--- src/rtl/phase_sequencer_pkg.sv ---
// Shared definitions for the phase sequencer: opcode constants used by the decoder too,
// FSM state encoding and the registered strobe bundle. Optional macro: SINGLE_STEP_EN.
package phase_sequencer_pkg;

   localparam logic [4:0] OP_STP  = 5'b00000;
   localparam logic [4:0] OP_LDR  = 5'b01110;
   localparam logic [2:0] OP3_LDA = 3'b110;

`ifdef SINGLE_STEP_EN
   typedef enum logic [2:0] {
      ST_IDLE  = 3'd0,
      ST_FE    = 3'd1,
      ST_E1    = 3'd2,
      ST_E2    = 3'd3,
      ST_HALT  = 3'd4,
      ST_PAUSE = 3'd5
   } state_t;
`else
   typedef enum logic [2:0] {
      ST_IDLE  = 3'd0,
      ST_FE    = 3'd1,
      ST_E1    = 3'd2,
      ST_E2    = 3'd3,
      ST_HALT  = 3'd4
   } state_t;
`endif

   typedef struct packed {
      logic fe;
      logic e1;
      logic e2;
      logic halted;
   } strobes_t;

endpackage

--- src/rtl/phase_opclass.sv ---
// Combinational opcode classifier: flags STP and the opcodes that need a second execute phase.
module phase_opclass
   import phase_sequencer_pkg::*;
(
   input  logic [4:0] op,
   output logic       is_stp,
   output logic       needs_e2
);

   assign is_stp   = (op == OP_STP);
   assign needs_e2 = (op[4:2] == OP3_LDA) || (op == OP_LDR);

endmodule

--- src/rtl/phase_sequencer.sv ---
// Control-phase generator: one-hot fe/e1/e2 strobes, fetch stall timeout, STP halt and
// retired-instruction counter. Optional macro: SINGLE_STEP_EN (step/step_mode ports, PAUSE state).
module phase_sequencer
   import phase_sequencer_pkg::*;
#(
   parameter int CNT_W  = 16,
   parameter int FE_TMO = 15
) (
   input  logic             clk,
   input  logic             reset,
   input  logic [15:0]      instr,
   input  logic             mem_ready,
   input  logic             run,
`ifdef SINGLE_STEP_EN
   input  logic             step,
   input  logic             step_mode,
`endif
   output logic             fe,
   output logic             e1,
   output logic             e2,
   output logic             halted,
   output logic             fetch_timeout,
   output logic [CNT_W-1:0] retired,
   output state_t           phase_state
);

   localparam int TMO_W = (FE_TMO < 2) ? 1 : $clog2(FE_TMO + 1);

   state_t           state, next_state, retire_dest;
   strobes_t         strb, strb_next;
   logic [TMO_W-1:0] stall_cnt;
   logic             is_stp, needs_e2;
   logic             retire, stall, resume;
   logic             unused_instr;

   phase_opclass u_opclass (
      .op       (instr[15:11]),
      .is_stp   (is_stp),
      .needs_e2 (needs_e2)
   );

   assign unused_instr = ^instr[10:0];

   assign retire = ((state == ST_E1) && !is_stp && !needs_e2) || (state == ST_E2);
   assign stall  = (state == ST_FE) && !mem_ready;
   assign resume = (state == ST_HALT) && run;

`ifdef SINGLE_STEP_EN
   assign retire_dest = step_mode ? ST_PAUSE : ST_FE;
`else
   assign retire_dest = ST_FE;
`endif

   // State register; strobes are registered from the next-state decode so they leave flops directly.
   always_ff @(posedge clk) begin
      if (reset) begin
         state <= ST_IDLE;
         strb  <= '0;
      end else begin
         state <= next_state;
         strb  <= strb_next;
      end
   end

   always_comb begin
      next_state = state;
      case (state)
         ST_IDLE: if (run) next_state = ST_FE;
         ST_FE:   if (mem_ready) next_state = ST_E1;
         ST_E1: begin
            if (is_stp)        next_state = ST_HALT;
            else if (needs_e2) next_state = ST_E2;
            else               next_state = retire_dest;
         end
         ST_E2:   next_state = retire_dest;
         ST_HALT: if (run) next_state = ST_FE;
`ifdef SINGLE_STEP_EN
         ST_PAUSE: if (step || !step_mode) next_state = ST_FE;
`endif
         default: next_state = ST_IDLE;
      endcase
   end

   always_comb begin
      strb_next = '0;
      case (next_state)
         ST_FE:   strb_next.fe     = 1'b1;
         ST_E1:   strb_next.e1     = 1'b1;
         ST_E2:   strb_next.e2     = 1'b1;
         ST_HALT: strb_next.halted = 1'b1;
         default: strb_next = '0;
      endcase
   end

   // Stall counter saturates at FE_TMO; the timeout flag sets on the edge the count reaches it.
   always_ff @(posedge clk) begin
      if (reset) begin
         stall_cnt     <= '0;
         fetch_timeout <= 1'b0;
         retired       <= '0;
      end else begin
         if (retire) retired <= retired + CNT_W'(1);
         if (stall) begin
            if (stall_cnt != TMO_W'(FE_TMO)) stall_cnt <= stall_cnt + TMO_W'(1);
         end else begin
            stall_cnt <= '0;
         end
         if (resume)
            fetch_timeout <= 1'b0;
         else if ((FE_TMO != 0) && stall && (stall_cnt == TMO_W'(FE_TMO - 1)))
            fetch_timeout <= 1'b1;
      end
   end

   assign fe          = strb.fe;
   assign e1          = strb.e1;
   assign e2          = strb.e2;
   assign halted      = strb.halted;
   assign phase_state = state;

endmodule

--- config.mk ---
export PLATFORM = ihp-sg13g2
export DESIGN_NAME = phase_sequencer
export DESIGN_NICKNAME = d
export VERILOG_FILES = /design/src/rtl/phase_sequencer_pkg.sv /design/src/rtl/phase_opclass.sv /design/src/rtl/phase_sequencer.sv
export SDC_FILE = /design/constraint.sdc
export NUM_CORES = 1
export LEC_CHECK = 0
export BUFFER_PORTS_ARGS = -buffer_cell sg13g2_buf_4
export CORE_MARGIN = 18
export CORE_UTILIZATION = 40
export DETAILED_ROUTE_END_ITERATION = 12
export PLACE_DENSITY = 0.74
export SETUP_SLACK_MARGIN = 0.1
export SYNTH_ARGS = -nofsm -noshare
export SYNTH_HDL_FRONTEND = slang
export SYNTH_HIERARCHICAL = 1
export SYNTH_SLANG_ARGS = --single-unit
--- constraint.sdc ---
create_clock -name clk -period 1.6 [get_ports clk]
set_input_delay 0.48 -clock clk [delete_from_list [all_inputs] [get_ports clk]]
set_output_delay 0.48 -clock clk [all_outputs]
set_load 0.05 [all_outputs]
Word-level counts from Yosys, hierarchy flattened
Index checks and enable logic that the tools add are counted.
- reductions and logical operators: 15
- bitwise logic cells: 1
- equality and inequality tests: 12
- muxes and demuxes: 9
- $add $sub $neg: 2
- operators with widths (operator ; number):
    $add 16x1->16 const B ; 1
    $eq 3x2->1 const B ; 4
    $pmux 3 s4 ; 1
    $eq 3x3->1 const B ; 3
    $mux 3 ; 3
    $eq 3x1->1 const B ; 2
    $reduce_or 2->1 ; 3
    $eq 5x4->1 const B ; 1
    $logic_and 1x1->1 ; 5
    $logic_not 5->1 ; 1
    $add 4x1->4 const B ; 1
    $eq 4x4->1 const B ; 1
    $mux 1 ; 4
    $ne 4x4->1 const B ; 1
    $logic_not 1->1 ; 3
    $logic_not 3->1 ; 1
    $logic_or 1x1->1 ; 2
    $mux 2 ; 1
    $not 1->1 ; 1
- bits in registers: 28
- input bits: 20
- output and inout bits: 24
- word-level logic and storage cells: 47

Depth between registers and ports, before layout
Gate-level depths: netlist of the first run.
- depth in word-level cells: 7
- mapped depth: 10
- gate-level depth less buffers: 8

By module
The synthesis of the first run kept the hierarchy.
- modules (own cells, without submodules) (module ; cells an instance ; times used ; area an instance (um^2) ; sequential area each (um^2)):
    phase_sequencer ; 141 ; 1 ; 2409.5 ; 1322.7
    phase_opclass ; 6 ; 1 ; 59.9 ; 0.0

Least setup slack after synthesis of the first run
No wires, ideal clock.
- path type: in2reg
- from: input port instr[11]
- to: register retired[14]
- data arrival time: 1.390 ns
- setup time: 0.118 ns
- buffers on the path: 1
- stages on the path: 9
- data required time: 1.482 ns
- path slack: 0.091 ns
- path through: nand3b_1 o21ai_1 and2_1 nor2_1 o21ai_1 buf_4 nor3_2 nand4_1 mux2_1
- word-level cells in the longest chain between the ends: 5
- elaborated cells on any way between the ends: 8
- those cells by class: eq/ne: 1; reduce/logical: 7
- ends and longest elaborated chain (what ; RTL line ; text):
    start, declared ; phase_sequencer.sv:11 ; input logic [15:0] instr,
    $eq 5x4->1 ; phase_opclass.sv:11 ; assign needs_e2 = (op[4:2] == OP3_LDA) || (op == OP_LDR);
    $logic_or 1x1->1 ; phase_opclass.sv:11 ;
    net needs_e2 ; phase_sequencer.sv:32 ; logic is_stp, needs_e2;
    $logic_not 1->1 ; phase_sequencer.sv:44 ; assign retire = ((state == ST_E1) && !is_stp && !needs_e2) || (state == ST_E2);
    $logic_and 1x1->1 ; phase_sequencer.sv:44 ;
    $logic_or 1x1->1 ; phase_sequencer.sv:44 ;
    end signal, assigned ; phase_sequencer.sv:102 ; if (retire) retired <= retired + CNT_W'(1);
    end, declared ; phase_sequencer.sv:23 ; output logic [CNT_W-1:0] retired,
The timed path passes the listed nets, and every way through them passes these cells.
A chain may end at the register's enable or synchronous reset.

Worst setup path in the final report of the first run
- from: input port instr[11]
- to: register retired[15]
The elaborated chain is that of the path after synthesis.

==> reports/metrics.sh, run 1 <==
CELLPOWERDENSITY_nW_PER_UM2=388
VIA_PER_INST=5.00
CELLLEAKAGEPOWER_nW=181
OVERFLOW=0
SYNTH_CELLS=147
FIRST_ITER_VIOLATIONS=51
GRTUSAGETOTAL_PCT=4.66
WORST_HOLD_SLACK_NS=0.309
RELSLEWSLACK_PCT=90.6
MIN_PERIOD_OVER_PERIOD_PCT=86.2
LAYOUT.CELLS.MOST_COMMON='sg13g2_buf_4'
TAPS=0
WORSTSKEWPAIRLATENCY_NS=0.20
FILLCELLCOUNT=348
CLOCK_SKEW_NS=0.00304
RSZ_0062_RAISED_AFTER_GLOBAL_ROUTING='false'
PLACE.PORT_BUFFERS=32
STD_CELL_ROWS=20
POST_SYNTH.CELL_AREA_AVG_UM2=16.8
FINALMAXSLEWVIOLATIONS=0
DRT-PASS1-ITER-COUNT=4
YOSYS-MUX-AREA-FRACTION_PCT=1.47
SYNTH-COMPOUND-AREA-SHARE_PCT=8.38
REMAINING_DRC_ERRORS=0
WORSTSETUPSTARTPOINTTYPE='input pin'
HOLD_VIOL_FINAL=0
ROUTE.FINAL.WIRE_LENGTH_MM=3.93
CTS.CLK_SLEW.WORST_PATHS_NS=0.05
FINAL_NETS=237
SYNTH_TOP_CELL_AREA_SHARE_PCT=53.6
ROUTED_WIRE_LENGTH_PER_INSTANCE_UM=18.2
SYNTHESIZED_AREA_UM2=2470
CTS-ROOT-TO-SINK-BUFFERS=2
TIMING.FINAL.CRIT_PERIOD_NS=1.38
CTSROOTBUFFERMASTER='sg13g2_buf_4'
PLACEMENT.CELL_AREA_UM2=3150
CTS-RESIZED-GATES=0
FIN_CELLS=216
YOSYS.AREA_SHARE.XOR_XNOR_PCT=5.29
ANT_DIODES=0
MOST-COMMON-LAYOUT-CELLS='sg13g2_buf_4 (37), sg13g2_dfrbpq_1 (27), sg13g2_tiehi (27), sg13g2_nor2_1 (16), sg13g2_inv_1 (15)'
DP_HPWL_MM=3.14
CRITPATHMAXFANOUT=6
SYNTH_TOP_FLOP_CELL='sg13g2_dfrbpq_1'
POST-SYNTH-TOP-AREA-CELL='sg13g2_dfrbpq_1'
CRITICAL-PATH-TOP-DELAY-FAMILY='simple AND/OR/NAND/NOR gates'
SYNTH-WARNING-COUNT=4
NETLIST_TOP_CELLS_AREA='sg13g2_dfrbpq_1 (54%), sg13g2_xnor2_1 (5.3%), sg13g2_nor2_1 (4.7%), sg13g2_a21oi_1 (4.0%), sg13g2_nor3_1 (4.0%)'
OUTCOME='completed'
GRT_ANTENNA_BEFORE_REPAIR=0
STDCELL_AREA_UM2=3230
SYNTH_CELL_TYPES=29
POST_CTS_SETUP_REPAIR_BUFFER_COUNT=0
MAXIMUM_NUMBER_OF_PINS_ON_ONE_NET_BEFORE_GLOBAL_ROUTE_REPAIR=9
ANTENNA_VIOLATING_NETS_POST_ROUTE=0
DRIVE_GT1_SHARE_PCT=19.0
DESIGN.DIE.AREA_UM2=13100
SYNTH_SIMPLE_GATE_AREA_SHARE_PCT=26.1
FLOORPLAN.INITIALDENSITY_PCT=41.7
MAX_CAP_VIOLATIONS=0
CTS_TREE='done'
R2R_SETUP_SLACK_NS=0.44
CRITICAL_PATH.SLOWEST_CELL='sg13g2_or3_2'
PLACED_CELLS=210
LAYOUT-AREA-OVERHEAD-VS-SYNTH_PCT=30.8
CRITICALPATHCATEGORY='input pin to flop'
CRITICAL_PATH_REQUIRED_NS=1.68
CTS-HOLD-FIX-BUFFERS=0
CTS-HTREE-LEVELS=2
CRITPATHMAXSTAGEDELAY_NS=0.22
FIRST_PASS_GRT_WIRE_LENGTH_MM=6.61
END_KIND='flop'
COREAREA_UM2=5910
SETUP-TNS-FINAL_NS=0
VDD.IR_DROP.WORST_mV=6.46
TIGHTESTPINTRANSITION_NS=0.237
WORSTPATHCELLLIST='buf_4, nand3b_1, o21ai_1, and2_1, nor2_1, o21ai_1, buf_2, or3_2, or3_1, a21oi_1'
ROUTABILITYCONGESTION=0.506
ROUTED-VIA-COUNT=1080
DIE-WIDTH_UM=115
MAX_FREQ_MHz=725
SETUP-VIOLATIONS-FINAL=0
CTS-BUFFERS-INSERTED=5
HOLD_PATH_CLASS='flop to flop'
VERTICAL_DIE_DIMENSION_UM=115
CRITICAL_PATH.MOST_COMMON_CELL='sg13g2_o21ai_1'
IO_PINS=44
SYNTH-SEQ-AREA-SHARE_PCT=53.6
PATH_BUF_INV=2
FANOUT_VIOLATIONS=0
CTS.SINK_COUNT=27
CP.ARRIVAL_NS=1.46
FIRST_GLOBAL_VIAS=1132
SYNTH_COMB_AREA_LEADER='simple AND/OR/NAND/NOR gates'
YS_FF_LATCH=27
## stage by stage
| stage | setup slack [ns] | power, W | util, % |
|---|---|---|---|
| floorplan | 0.105 | 0.000980 | - |
| global placement | 0.00982 | 0.00101 | 53.3 |
| detailed placement | 0.00440 | 0.00101 | 53.3 |
| CTS | 0.213 | 0.00127 | 54.6 |
| global route | 0.122 | 0.00130 | 54.6 |
| finish | 0.220 | 0.00125 | 54.6 |
## worst min-delay path, cell delays in order (launching register included)
cell             delay [ns]
sg13g2_dfrbpq_1        0.18
sg13g2_inv_1           0.03
sg13g2_a221oi_1        0.06
## state kept, by name, indices dropped and copies added (netlist names)
signal	count
retired	16
e1	1
halted	1
phase_state	2
e2	1
fe	1
fetch_timeout	1
stall_cnt	4
## path summary, 6_finish.rpt
path | cells past startpoint | start | endpoint
worst min-delay path | 2 | fetch_timeout | fetch_timeout
worst max register to register | 6 | phase_state[1] | retired[15]
worst min register to register | 2 | fetch_timeout | fetch_timeout
worst max-delay path | 10 | instr[11] | retired[15]
## layer usage
metal | global-route usage (%) | vias up | routed length [um]
Metal1 | - | 631 | -
Metal2 | 12.1 | 447 | 2260
Metal3 | 7.11 | 2 | 1650
Metal4 | 0 | 0 | 14
Metal5 | 0 | - | 0
## final cells by class
cell class | instances | area, um2 | share of cell area (%)
Sequential cell | 27 | 1320 | 41.0
Multi-Input combinational cell | 100 | 1020 | 31.5
Timing Repair Buffer | 42 | 539 | 16.7
Tie cell | 27 | 196 | 6.07
Inverter | 14 | 76.2 | 2.36
Clock buffer | 5 | 72.6 | 2.25
Clock inverter | 1 | 5.44 | 0.169
## synthesized netlist by cell type (2+ instances only)
library cell	instances
sg13g2_dfrbpq_1	27
sg13g2_nor2_1	16
sg13g2_inv_1	14
sg13g2_a21oi_1	11
sg13g2_nor3_1	11
sg13g2_xnor2_1	9
sg13g2_nand3_1	6
sg13g2_o21ai_1	6
sg13g2_nand2_1	5
sg13g2_nand3b_1	5
sg13g2_nor2b_1	5
sg13g2_nand4_1	4
sg13g2_nor4_1	4
sg13g2_a21o_1	3
sg13g2_buf_1	3
sg13g2_and2_1	2
sg13g2_mux2_1	2
sg13g2_nand2b_1	2
sg13g2_or3_1	2
## logic make-up after synthesis
group / Yosys count
and+or+nand+nor: 68
DFF: 27
AOI/OAI and AO/OA: 21
other: 1
buffers and inverters: 19
xor gates and xnor gates: 9
muxes: 2
## report_power, final
group	switching (W)	internal, W	total (W)
logic	0.0000417	0.0000310	0.0000727
clock network	0.000138	0.000117	0.000256
registers	0.00000581	0.000920	0.000926
Note: power is estimated with default switching activity, not from simulation.
==> inputs of run 2 (changes only) <==
--- a/config.mk
+++ b/config.mk
@@ -9,6 +9,7 @@
 export CORE_MARGIN = 18
 export CORE_UTILIZATION = 40
 export DETAILED_ROUTE_END_ITERATION = 12
+export GPL_TIMING_DRIVEN = 0
 export PLACE_DENSITY = 0.74
 export SETUP_SLACK_MARGIN = 0.1
 export SYNTH_ARGS = -nofsm -noshare
==> run 2 against run 1 <==
Flip-flop and latch count unchanged. Total power increased by 0.36%. Critical path depth up 2. Sequential share of layout area is 1.3 points lower. Die area stayed put. Setup slack worse by 0.066 ns. Hold slack got worse by 0.017 ns. Count of clock-buffer cells in the layout unchanged. Global-route usage increased by 0.15 points. Final cell count grew 3.2%. Combinational power is 4.5% higher. Largest power group unchanged.
==> reports/metrics.sh, run 2 (synthesized netlist as in run 1, its figures left out) <==
DETAIL_ROUTE.WIRELENGTH.METAL2_MM=2.41  # +6.6%
CELLLEAKAGEPOWER_nW=177  # -2.2%
SEQ_POWER_SHARE_PCT=73.6  # -0.2 points
FIRST_GLOBAL_VIAS=1146  # +1.2%
IO_PINS=44  # unchanged
P_SWITCHING_W=0.000187  # +1.0%
DESIGN.DIE.AREA_UM2=13100  # unchanged
CTSROOTBUFFERMASTER='sg13g2_buf_4'
ROUTABILITYCONGESTION=0.503  # -0.57%
FIRST_ITER_VIOLATIONS=46  # -9.8%
INTERNAL_W=0.00107  # +0.24%
ROUTE.FINAL.WIRE_LENGTH_MM=4.22  # +7.4%
FIRST_PASS_GRT_WIRE_LENGTH_MM=6.80  # +2.8%
GLOBAL_ROUTE.USAGE.METAL3_PCT=7.43  # +0.31 points
FINALMAXSLEWVIOLATIONS=0  # unchanged
PLACE.PORT_BUFFERS=32  # unchanged
VIA_PER_INST=5.00  # about the same
MAXIMUM_NUMBER_OF_PINS_ON_ONE_NET_BEFORE_GLOBAL_ROUTE_REPAIR=9  # unchanged
HOLD_PATH_DEPTH=2  # unchanged
CTS-HOLD-FIX-BUFFERS=0  # unchanged
PLACED_CELLS=209  # -0.48%
STD_CELL_ROWS=20  # unchanged
END_KIND='flop'
GRT.METAL4_USAGE_PCT=0  # unchanged
REMAINING_DRC_ERRORS=0  # unchanged
CTS-HTREE-LEVELS=2  # unchanged
FILLCELLCOUNT=334  # -4.0%
MIN_PERIOD_OVER_PERIOD_PCT=90.4  # +4.1 points
TIGHTESTPINTRANSITION_NS=0.237  # -0.000257 ns
CTS-BUFFERS-INSERTED=5  # unchanged
GRT.METAL2_USAGE_PCT=12.4  # +0.29 points
CRITPATHMAXSTAGEDELAY_NS=0.17  # -0.05 ns
CRITPATHMAXFANOUT=8  # +2
PLACEMENT.CELL_AREA_UM2=3170  # +0.46%
WORSTSETUPSTARTPOINTTYPE='input pin'
MAX_CAP_VIOLATIONS=0  # unchanged
LAYOUT.CELLS.MOST_COMMON='sg13g2_buf_4'
WL_METAL3_MM=1.74  # +4.9%
FIN_CELLS=223  # +3.2%
STDCELL_AREA_UM2=3340  # +3.3%
CTS-ROOT-TO-SINK-BUFFERS=2  # unchanged
RELSLEWSLACK_PCT=90.6  # about the same
MAX_FREQ_MHz=692  # -4.6%
FINAL_NETS=244  # +3.0%
MOST-COMMON-LAYOUT-CELLS='sg13g2_buf_4 (38), sg13g2_dfrbpq_1 (27), sg13g2_tiehi (27), sg13g2_inv_1 (15), sg13g2_nor2_1 (15)'
LARGEST_REG_FLOPS=16  # unchanged
R2R.WORST_PATH.CELLS=8  # +2
POWER_FRAC_COMB_PCT=6.0  # +0.2 points
ROUTED_WIRE_LENGTH_PER_INSTANCE_UM=18.9  # +4.0%
DP_HPWL_MM=3.28  # +4.2%
CRITICAL_PATH.SLOWEST_CELL='sg13g2_or3_2'
HOLD_VIOL_FINAL=0  # unchanged
MULTI_INPUT_AREA_UM2=1040  # +1.8%
VDD.IR_DROP.WORST_mV=3.00  # -54%
TAPS=0  # unchanged
SETUP-VIOLATIONS-FINAL=0  # unchanged
FLOORPLAN.INITIALDENSITY_PCT=41.7  # unchanged
CTS.SINK_COUNT=27  # unchanged
ROUTED-VIA-COUNT=1114  # +3.1%
HOLD_PATH_CLASS='flop to flop'
WORSTSKEWPAIRLATENCY_NS=0.20  # about the same
OVERFLOW=0  # unchanged
MAX_FLOP_REGISTER='retired'
POWER.SWITCHING_FRACTION_PCT=14.9  # +0.094 points
DRT-PASS1-ITER-COUNT=4  # unchanged
GRTUSAGETOTAL_PCT=4.81  # +0.15 points
CP.ARRIVAL_NS=1.52  # +0.06 ns
OUTCOME='completed'
LAYOUT-AREA-OVERHEAD-VS-SYNTH_PCT=35.1
DETAILROUTE.WIRELENGTH.METAL4_UM=73  # +420%
CTS_TREE='done'
POST-LAYOUT-TOTAL-POWER_W=0.00126  # +0.36%
GRT_ANTENNA_BEFORE_REPAIR=0  # unchanged
SETUP-TNS-FINAL_NS=0  # unchanged
POSTLAYOUTCOREUTIL_PCT=56.4  # +1.8 points
ANT_DIODES=0  # unchanged
FANOUT_VIOLATIONS=0  # unchanged
AREA.SEQUENTIAL_UM2=1320  # unchanged
GLOBAL_ROUTE.PEAK_USAGE_LAYER='Metal2'
CELLPOWERDENSITY_nW_PER_UM2=377  # -2.9%
TIMING.FINAL.CRIT_PERIOD_NS=1.45  # +0.0663 ns
WORSTPATHCELLLIST='buf_4, nand3b_1, o21ai_1, and2_1, nor2_2, o21ai_1, buf_4, buf_8, or3_2, buf_8, or3_1, a21oi_2'
RSZ_0062_RAISED_AFTER_GLOBAL_ROUTING='true'
DIE-WIDTH_UM=115  # unchanged
ANTENNA_VIOLATING_NETS_POST_ROUTE=0  # unchanged
CLOCK_POWER_SHARE_PCT=20.4  # about the same
CLOCK_SKEW_NS=0.00296  # -0.0000807 ns
CTS.CLK_SLEW.WORST_PATHS_NS=0.05  # about the same
CRITICALPATHCATEGORY='input pin to flop'
VERTICAL_DIE_DIMENSION_UM=115  # unchanged
DRIVE_GT1_SHARE_PCT=21.1  # +2.1 points
CRITICAL_PATH_REQUIRED_NS=1.67  # about the same
COREAREA_UM2=5910  # unchanged
-- run 2: cell types whose count changed in the layout (fill, tap and decap cells not counted), sizes merged --
cell  previous run  this run
buf             47        54
-- run 2: timing repair --
action	4_1_cts	5_1_grt
resized for setup	3	4
setup buffers	1	7
setup endpoints to repair	9	6
pin swaps	1	6
endpoints found under the hold margin	0	0
-- run 2: layout make-up --
class                   instances  share of cell area (%)
multi-input cells             100                    31.0
flip-flops and latches         27                    39.6
repair buffers                 44                    17.0
clock inverters                 1                   0.163
plain buffers                   5                    1.79
inverters                      14                    2.28
clock buffers                   5                    2.18
tie cells                      27                    5.87
-- run 2: power groups by stage --
stage	Clock [W]	Sequential (W)	Combinational (W)
after CTS	0.000269	0.000926	0.0000726
after detailed placement	0	0.000939	0.0000710
after global routing	0.000294	0.000925	0.0000837
after floorplan	0	0.000950	0.0000303
after global placement	0	0.000939	0.0000693
final	0.000256	0.000926	0.0000760
-- run 2: worst max-delay path, delay by kind of cell --
kind,cells,cell delay [ns]
AOI/OAI and AO/OA,3,0.19
and+or+nand+nor,5,0.53
buffers and inverters,4,0.34
-- run 2: metal layers --
metal | up-vias | part of all wire, %
Metal2 | 457 | 57
Metal5 | - | 0
Metal3 | 11 | 41
Metal4 | 0 | 1.7
Metal1 | 646 | -
-- run 2: final timing paths --
| path | start | end | slack [ns] |
|---|---|---|---|
| max | instr[11] | retired[15] | 0.15 |
| min | halted | fe | 0.29 |
| max reg2reg | phase_state[1] | retired[15] | 0.35 |
| min reg2reg | halted | fe | 0.29 |
-- run 2: through the flow --
step / hold WS [ns] / worst slack (ns)
floorplan: 0.288 / 0.105
global placement: 0.305 / -0.0638
detailed placement: 0.278 / -0.242
CTS: 0.294 / 0.101
global route: 0.333 / 0.0955
finish: 0.292 / 0.154
==> inputs of run 3 (changes only) <==
--- a/config.mk
+++ b/config.mk
@@ -9,7 +9,6 @@
 export CORE_MARGIN = 18
 export CORE_UTILIZATION = 40
 export DETAILED_ROUTE_END_ITERATION = 12
-export GPL_TIMING_DRIVEN = 0
 export PLACE_DENSITY = 0.74
 export SETUP_SLACK_MARGIN = 0.1
 export SYNTH_ARGS = -nofsm -noshare
==> constraint.sdc (replaced) <==
create_clock -name clk -period 1.4 [get_ports clk]
set_input_delay 0.42 -clock clk [delete_from_list [all_inputs] [get_ports clk]]
set_output_delay 0.42 -clock clk [all_outputs]
set_load 0.05 [all_outputs]
==> run 3 against run 2 <==
Utilization is 0.83 points higher. Wire length is 1.5% lower. Combinational power is 24% higher. Count of clock-buffer cells in the layout stayed put. Final area is 1.5% higher. Setup slack worse by 0.060 ns. Clock power is 14% higher. Clock skew is 0.0031 ns higher. Die area stayed put.
==> reports/metrics.sh, run 3 (synthesized netlist as in run 1, its figures left out) <==
POST-LAYOUT-TOTAL-POWER_W=0.00144  # +15%
TAPS=0  # unchanged
FIRST_ITER_VIOLATIONS=32  # -30%
CELLPOWERDENSITY_nW_PER_UM2=426  # +13%
FIN_WS_NS=0.0939  # -0.0600 ns
DIE-WIDTH_UM=115  # unchanged
MAX_CAP_VIOLATIONS=0  # unchanged
FLOORPLAN.INITIALDENSITY_PCT=41.7  # unchanged
FILLCELLCOUNT=319  # -4.5%
ROUTED-VIA-COUNT=1103  # -0.99%
PLACE.PORT_BUFFERS=32  # unchanged
ROUTED_WIRE_LENGTH_PER_INSTANCE_UM=18.6  # -1.9%
OVERFLOW=0  # unchanged
IO_PINS=44  # unchanged
VIA_PER_INST=4.92  # -1.4%
MAX_FREQ_MHz=766
CRITPATHMAXFANOUT=4  # -4
CTSROOTBUFFERMASTER='sg13g2_buf_4'
MAX_FLOP_REGISTER='retired'
DETAILROUTE.WIRELENGTH.METAL4_UM=17  # -77%
VDD.IR_DROP.WORST_mV=2.95  # -1.4%
GRT_ANTENNA_BEFORE_REPAIR=0  # unchanged
CP.ARRIVAL_NS=1.38  # -0.14 ns
WL_METAL3_MM=1.81  # +4.3%
CRITICAL_PATH_REQUIRED_NS=1.48  # -0.19 ns
MIN_PERIOD_OVER_PERIOD_PCT=93.3
ROUTE.FINAL.WIRE_LENGTH_MM=4.16  # -1.5%
REMAINING_DRC_ERRORS=0  # unchanged
MAXIMUM_NUMBER_OF_PINS_ON_ONE_NET_BEFORE_GLOBAL_ROUTE_REPAIR=9  # unchanged
PLACED_CELLS=214  # +2.4%
DESIGN.DIE.AREA_UM2=13100  # unchanged
CTS-HTREE-LEVELS=2  # unchanged
HOLD_VIOL_FINAL=0  # unchanged
PLACE_WORST_SETUP_SLACK_NS=-0.137  # +0.105 ns
FINAL_NETS=245  # +0.41%
RSZ_0062_RAISED_AFTER_GLOBAL_ROUTING='true'
LARGEST_REG_FLOPS=16  # unchanged
CTS-BUFFERS-INSERTED=5  # unchanged
HOLD_PATH_CLASS='flop to flop'
CTS.SINK_COUNT=27  # unchanged
WORSTSETUPSTARTPOINTTYPE='input pin'
FANOUT_VIOLATIONS=0  # unchanged
SETUP-VIOLATIONS-FINAL=0  # unchanged
ROUTABILITYCONGESTION=0.521  # +3.6%
ANT_DIODES=0  # unchanged
COREAREA_UM2=5910  # unchanged
LAYOUT-AREA-OVERHEAD-VS-SYNTH_PCT=37.1
CTS.CLK_SLEW.WORST_PATHS_NS=0.05  # about the same
WORSTSKEWPAIRLATENCY_NS=0.20  # about the same
CTS-ROOT-TO-SINK-BUFFERS=2  # unchanged
FINALMAXSLEWVIOLATIONS=0  # unchanged
FIN_CELLS=224  # +0.45%
MOST-COMMON-LAYOUT-CELLS='sg13g2_buf_4 (36), sg13g2_dfrbpq_1 (27), sg13g2_tiehi (27), sg13g2_inv_1 (15), sg13g2_buf_1 (15)'
OUTCOME='completed'
FIRST_GLOBAL_VIAS=1133  # -1.1%
LAYOUT.CELLS.MOST_COMMON='sg13g2_buf_4'
DETAIL_ROUTE.WIRELENGTH.METAL2_MM=2.33  # -3.4%
DRT-PASS1-ITER-COUNT=4  # unchanged
POSTLAYOUTCOREUTIL_PCT=57.2  # +0.83 points
RELSLEWSLACK_PCT=89.2  # -1.3 points
FIRST_PASS_GRT_WIRE_LENGTH_MM=6.62  # -2.6%
TIGHTESTPINTRANSITION_NS=0.270  # +0.0332 ns
DP_HPWL_MM=3.25  # -0.88%
DRIVE_GT1_SHARE_PCT=22.8  # +1.7 points
CLOCK_SKEW_NS=0.00604  # +0.00308 ns
END_KIND='flop'
CELLLEAKAGEPOWER_nW=178  # +0.52%
GRTUSAGETOTAL_PCT=4.67  # -0.14 points
TIMING.FINAL.CRIT_PERIOD_NS=1.31
VERTICAL_DIE_DIMENSION_UM=115  # unchanged
ANTENNA_VIOLATING_NETS_POST_ROUTE=0  # unchanged
STD_CELL_ROWS=20  # unchanged
WORST_HOLD_SLACK_NS=0.314  # +0.0220 ns
CRITICALPATHCATEGORY='input pin to flop'
CTS_TREE='done'
-- run 3: through the flow --
stage | instance area (um2) | setup TNS, ns
after floorplan | 2690 | -0.0187
final | 3390 | 0
after detailed placement | 3200 | -1.54
after global routing | 3390 | -0.0284
after CTS | 3320 | 0
after global placement | 3200 | -1.09
-- run 3: critical path: stages --
cell and delay, ns:
sg13g2_buf_16 0.05, sg13g2_nand3b_1 0.06, sg13g2_o21ai_1 0.05, sg13g2_and2_2 0.09
sg13g2_nor2_2 0.06, sg13g2_o21ai_1 0.06, sg13g2_buf_2 0.10, sg13g2_nor3_2 0.14
sg13g2_buf_1 0.11, sg13g2_nand3_1 0.09, sg13g2_mux2_1 0.14
-- run 3: layer usage --
| layer | up-vias | part of all wire, % | GRT usage, % |
|---|---|---|---|
| Metal1 | 648 | - | - |
| Metal2 | 449 | 56 | 11.6 |
| Metal5 | - | 0 | 0 |
| Metal3 | 6 | 44 | 7.51 |
| Metal4 | 0 | 0.41 | 0 |
-- run 3: report_power, final --
| part | internal [W] | switching (W) |
|---|---|---|
| clock | 0.000134 | 0.000158 |
| sequential | 0.00105 | 0.00000574 |
| combinational | 0.0000444 | 0.0000501 |
| total | 0.00123 | 0.000213 |
-- run 3: layout make-up --
type / instances / area [um2] / share of cell area (%)
Multi-Input combinational cell: 100 / 1070 / 31.5
Clock buffer: 5 / 72.6 / 2.14
Sequential cell: 27 / 1320 / 39.1
Clock inverter: 1 / 5.44 / 0.161
Inverter: 14 / 76.2 / 2.25
Tie cell: 27 / 196 / 5.79
Timing Repair Buffer: 50 / 646 / 19.1
-- run 3: timing repair --
item	CTS	global route
hold buffers	0	0
pin swaps	6	12
setup buffers	1	3
setup endpoints to repair	4	16
cloned	0	0
resized for setup	6	4
-- run 3: path summary, 6_finish.rpt --
path              depth (start not counted)            end  slack [ns]           from
hold reg to reg                           2  fetch_timeout        0.31  fetch_timeout
hold / removal                            2  fetch_timeout        0.31  fetch_timeout
setup reg to reg                          5    retired[15]        0.21     retired[7]
setup / recovery                         11    retired[13]        0.09      instr[11]
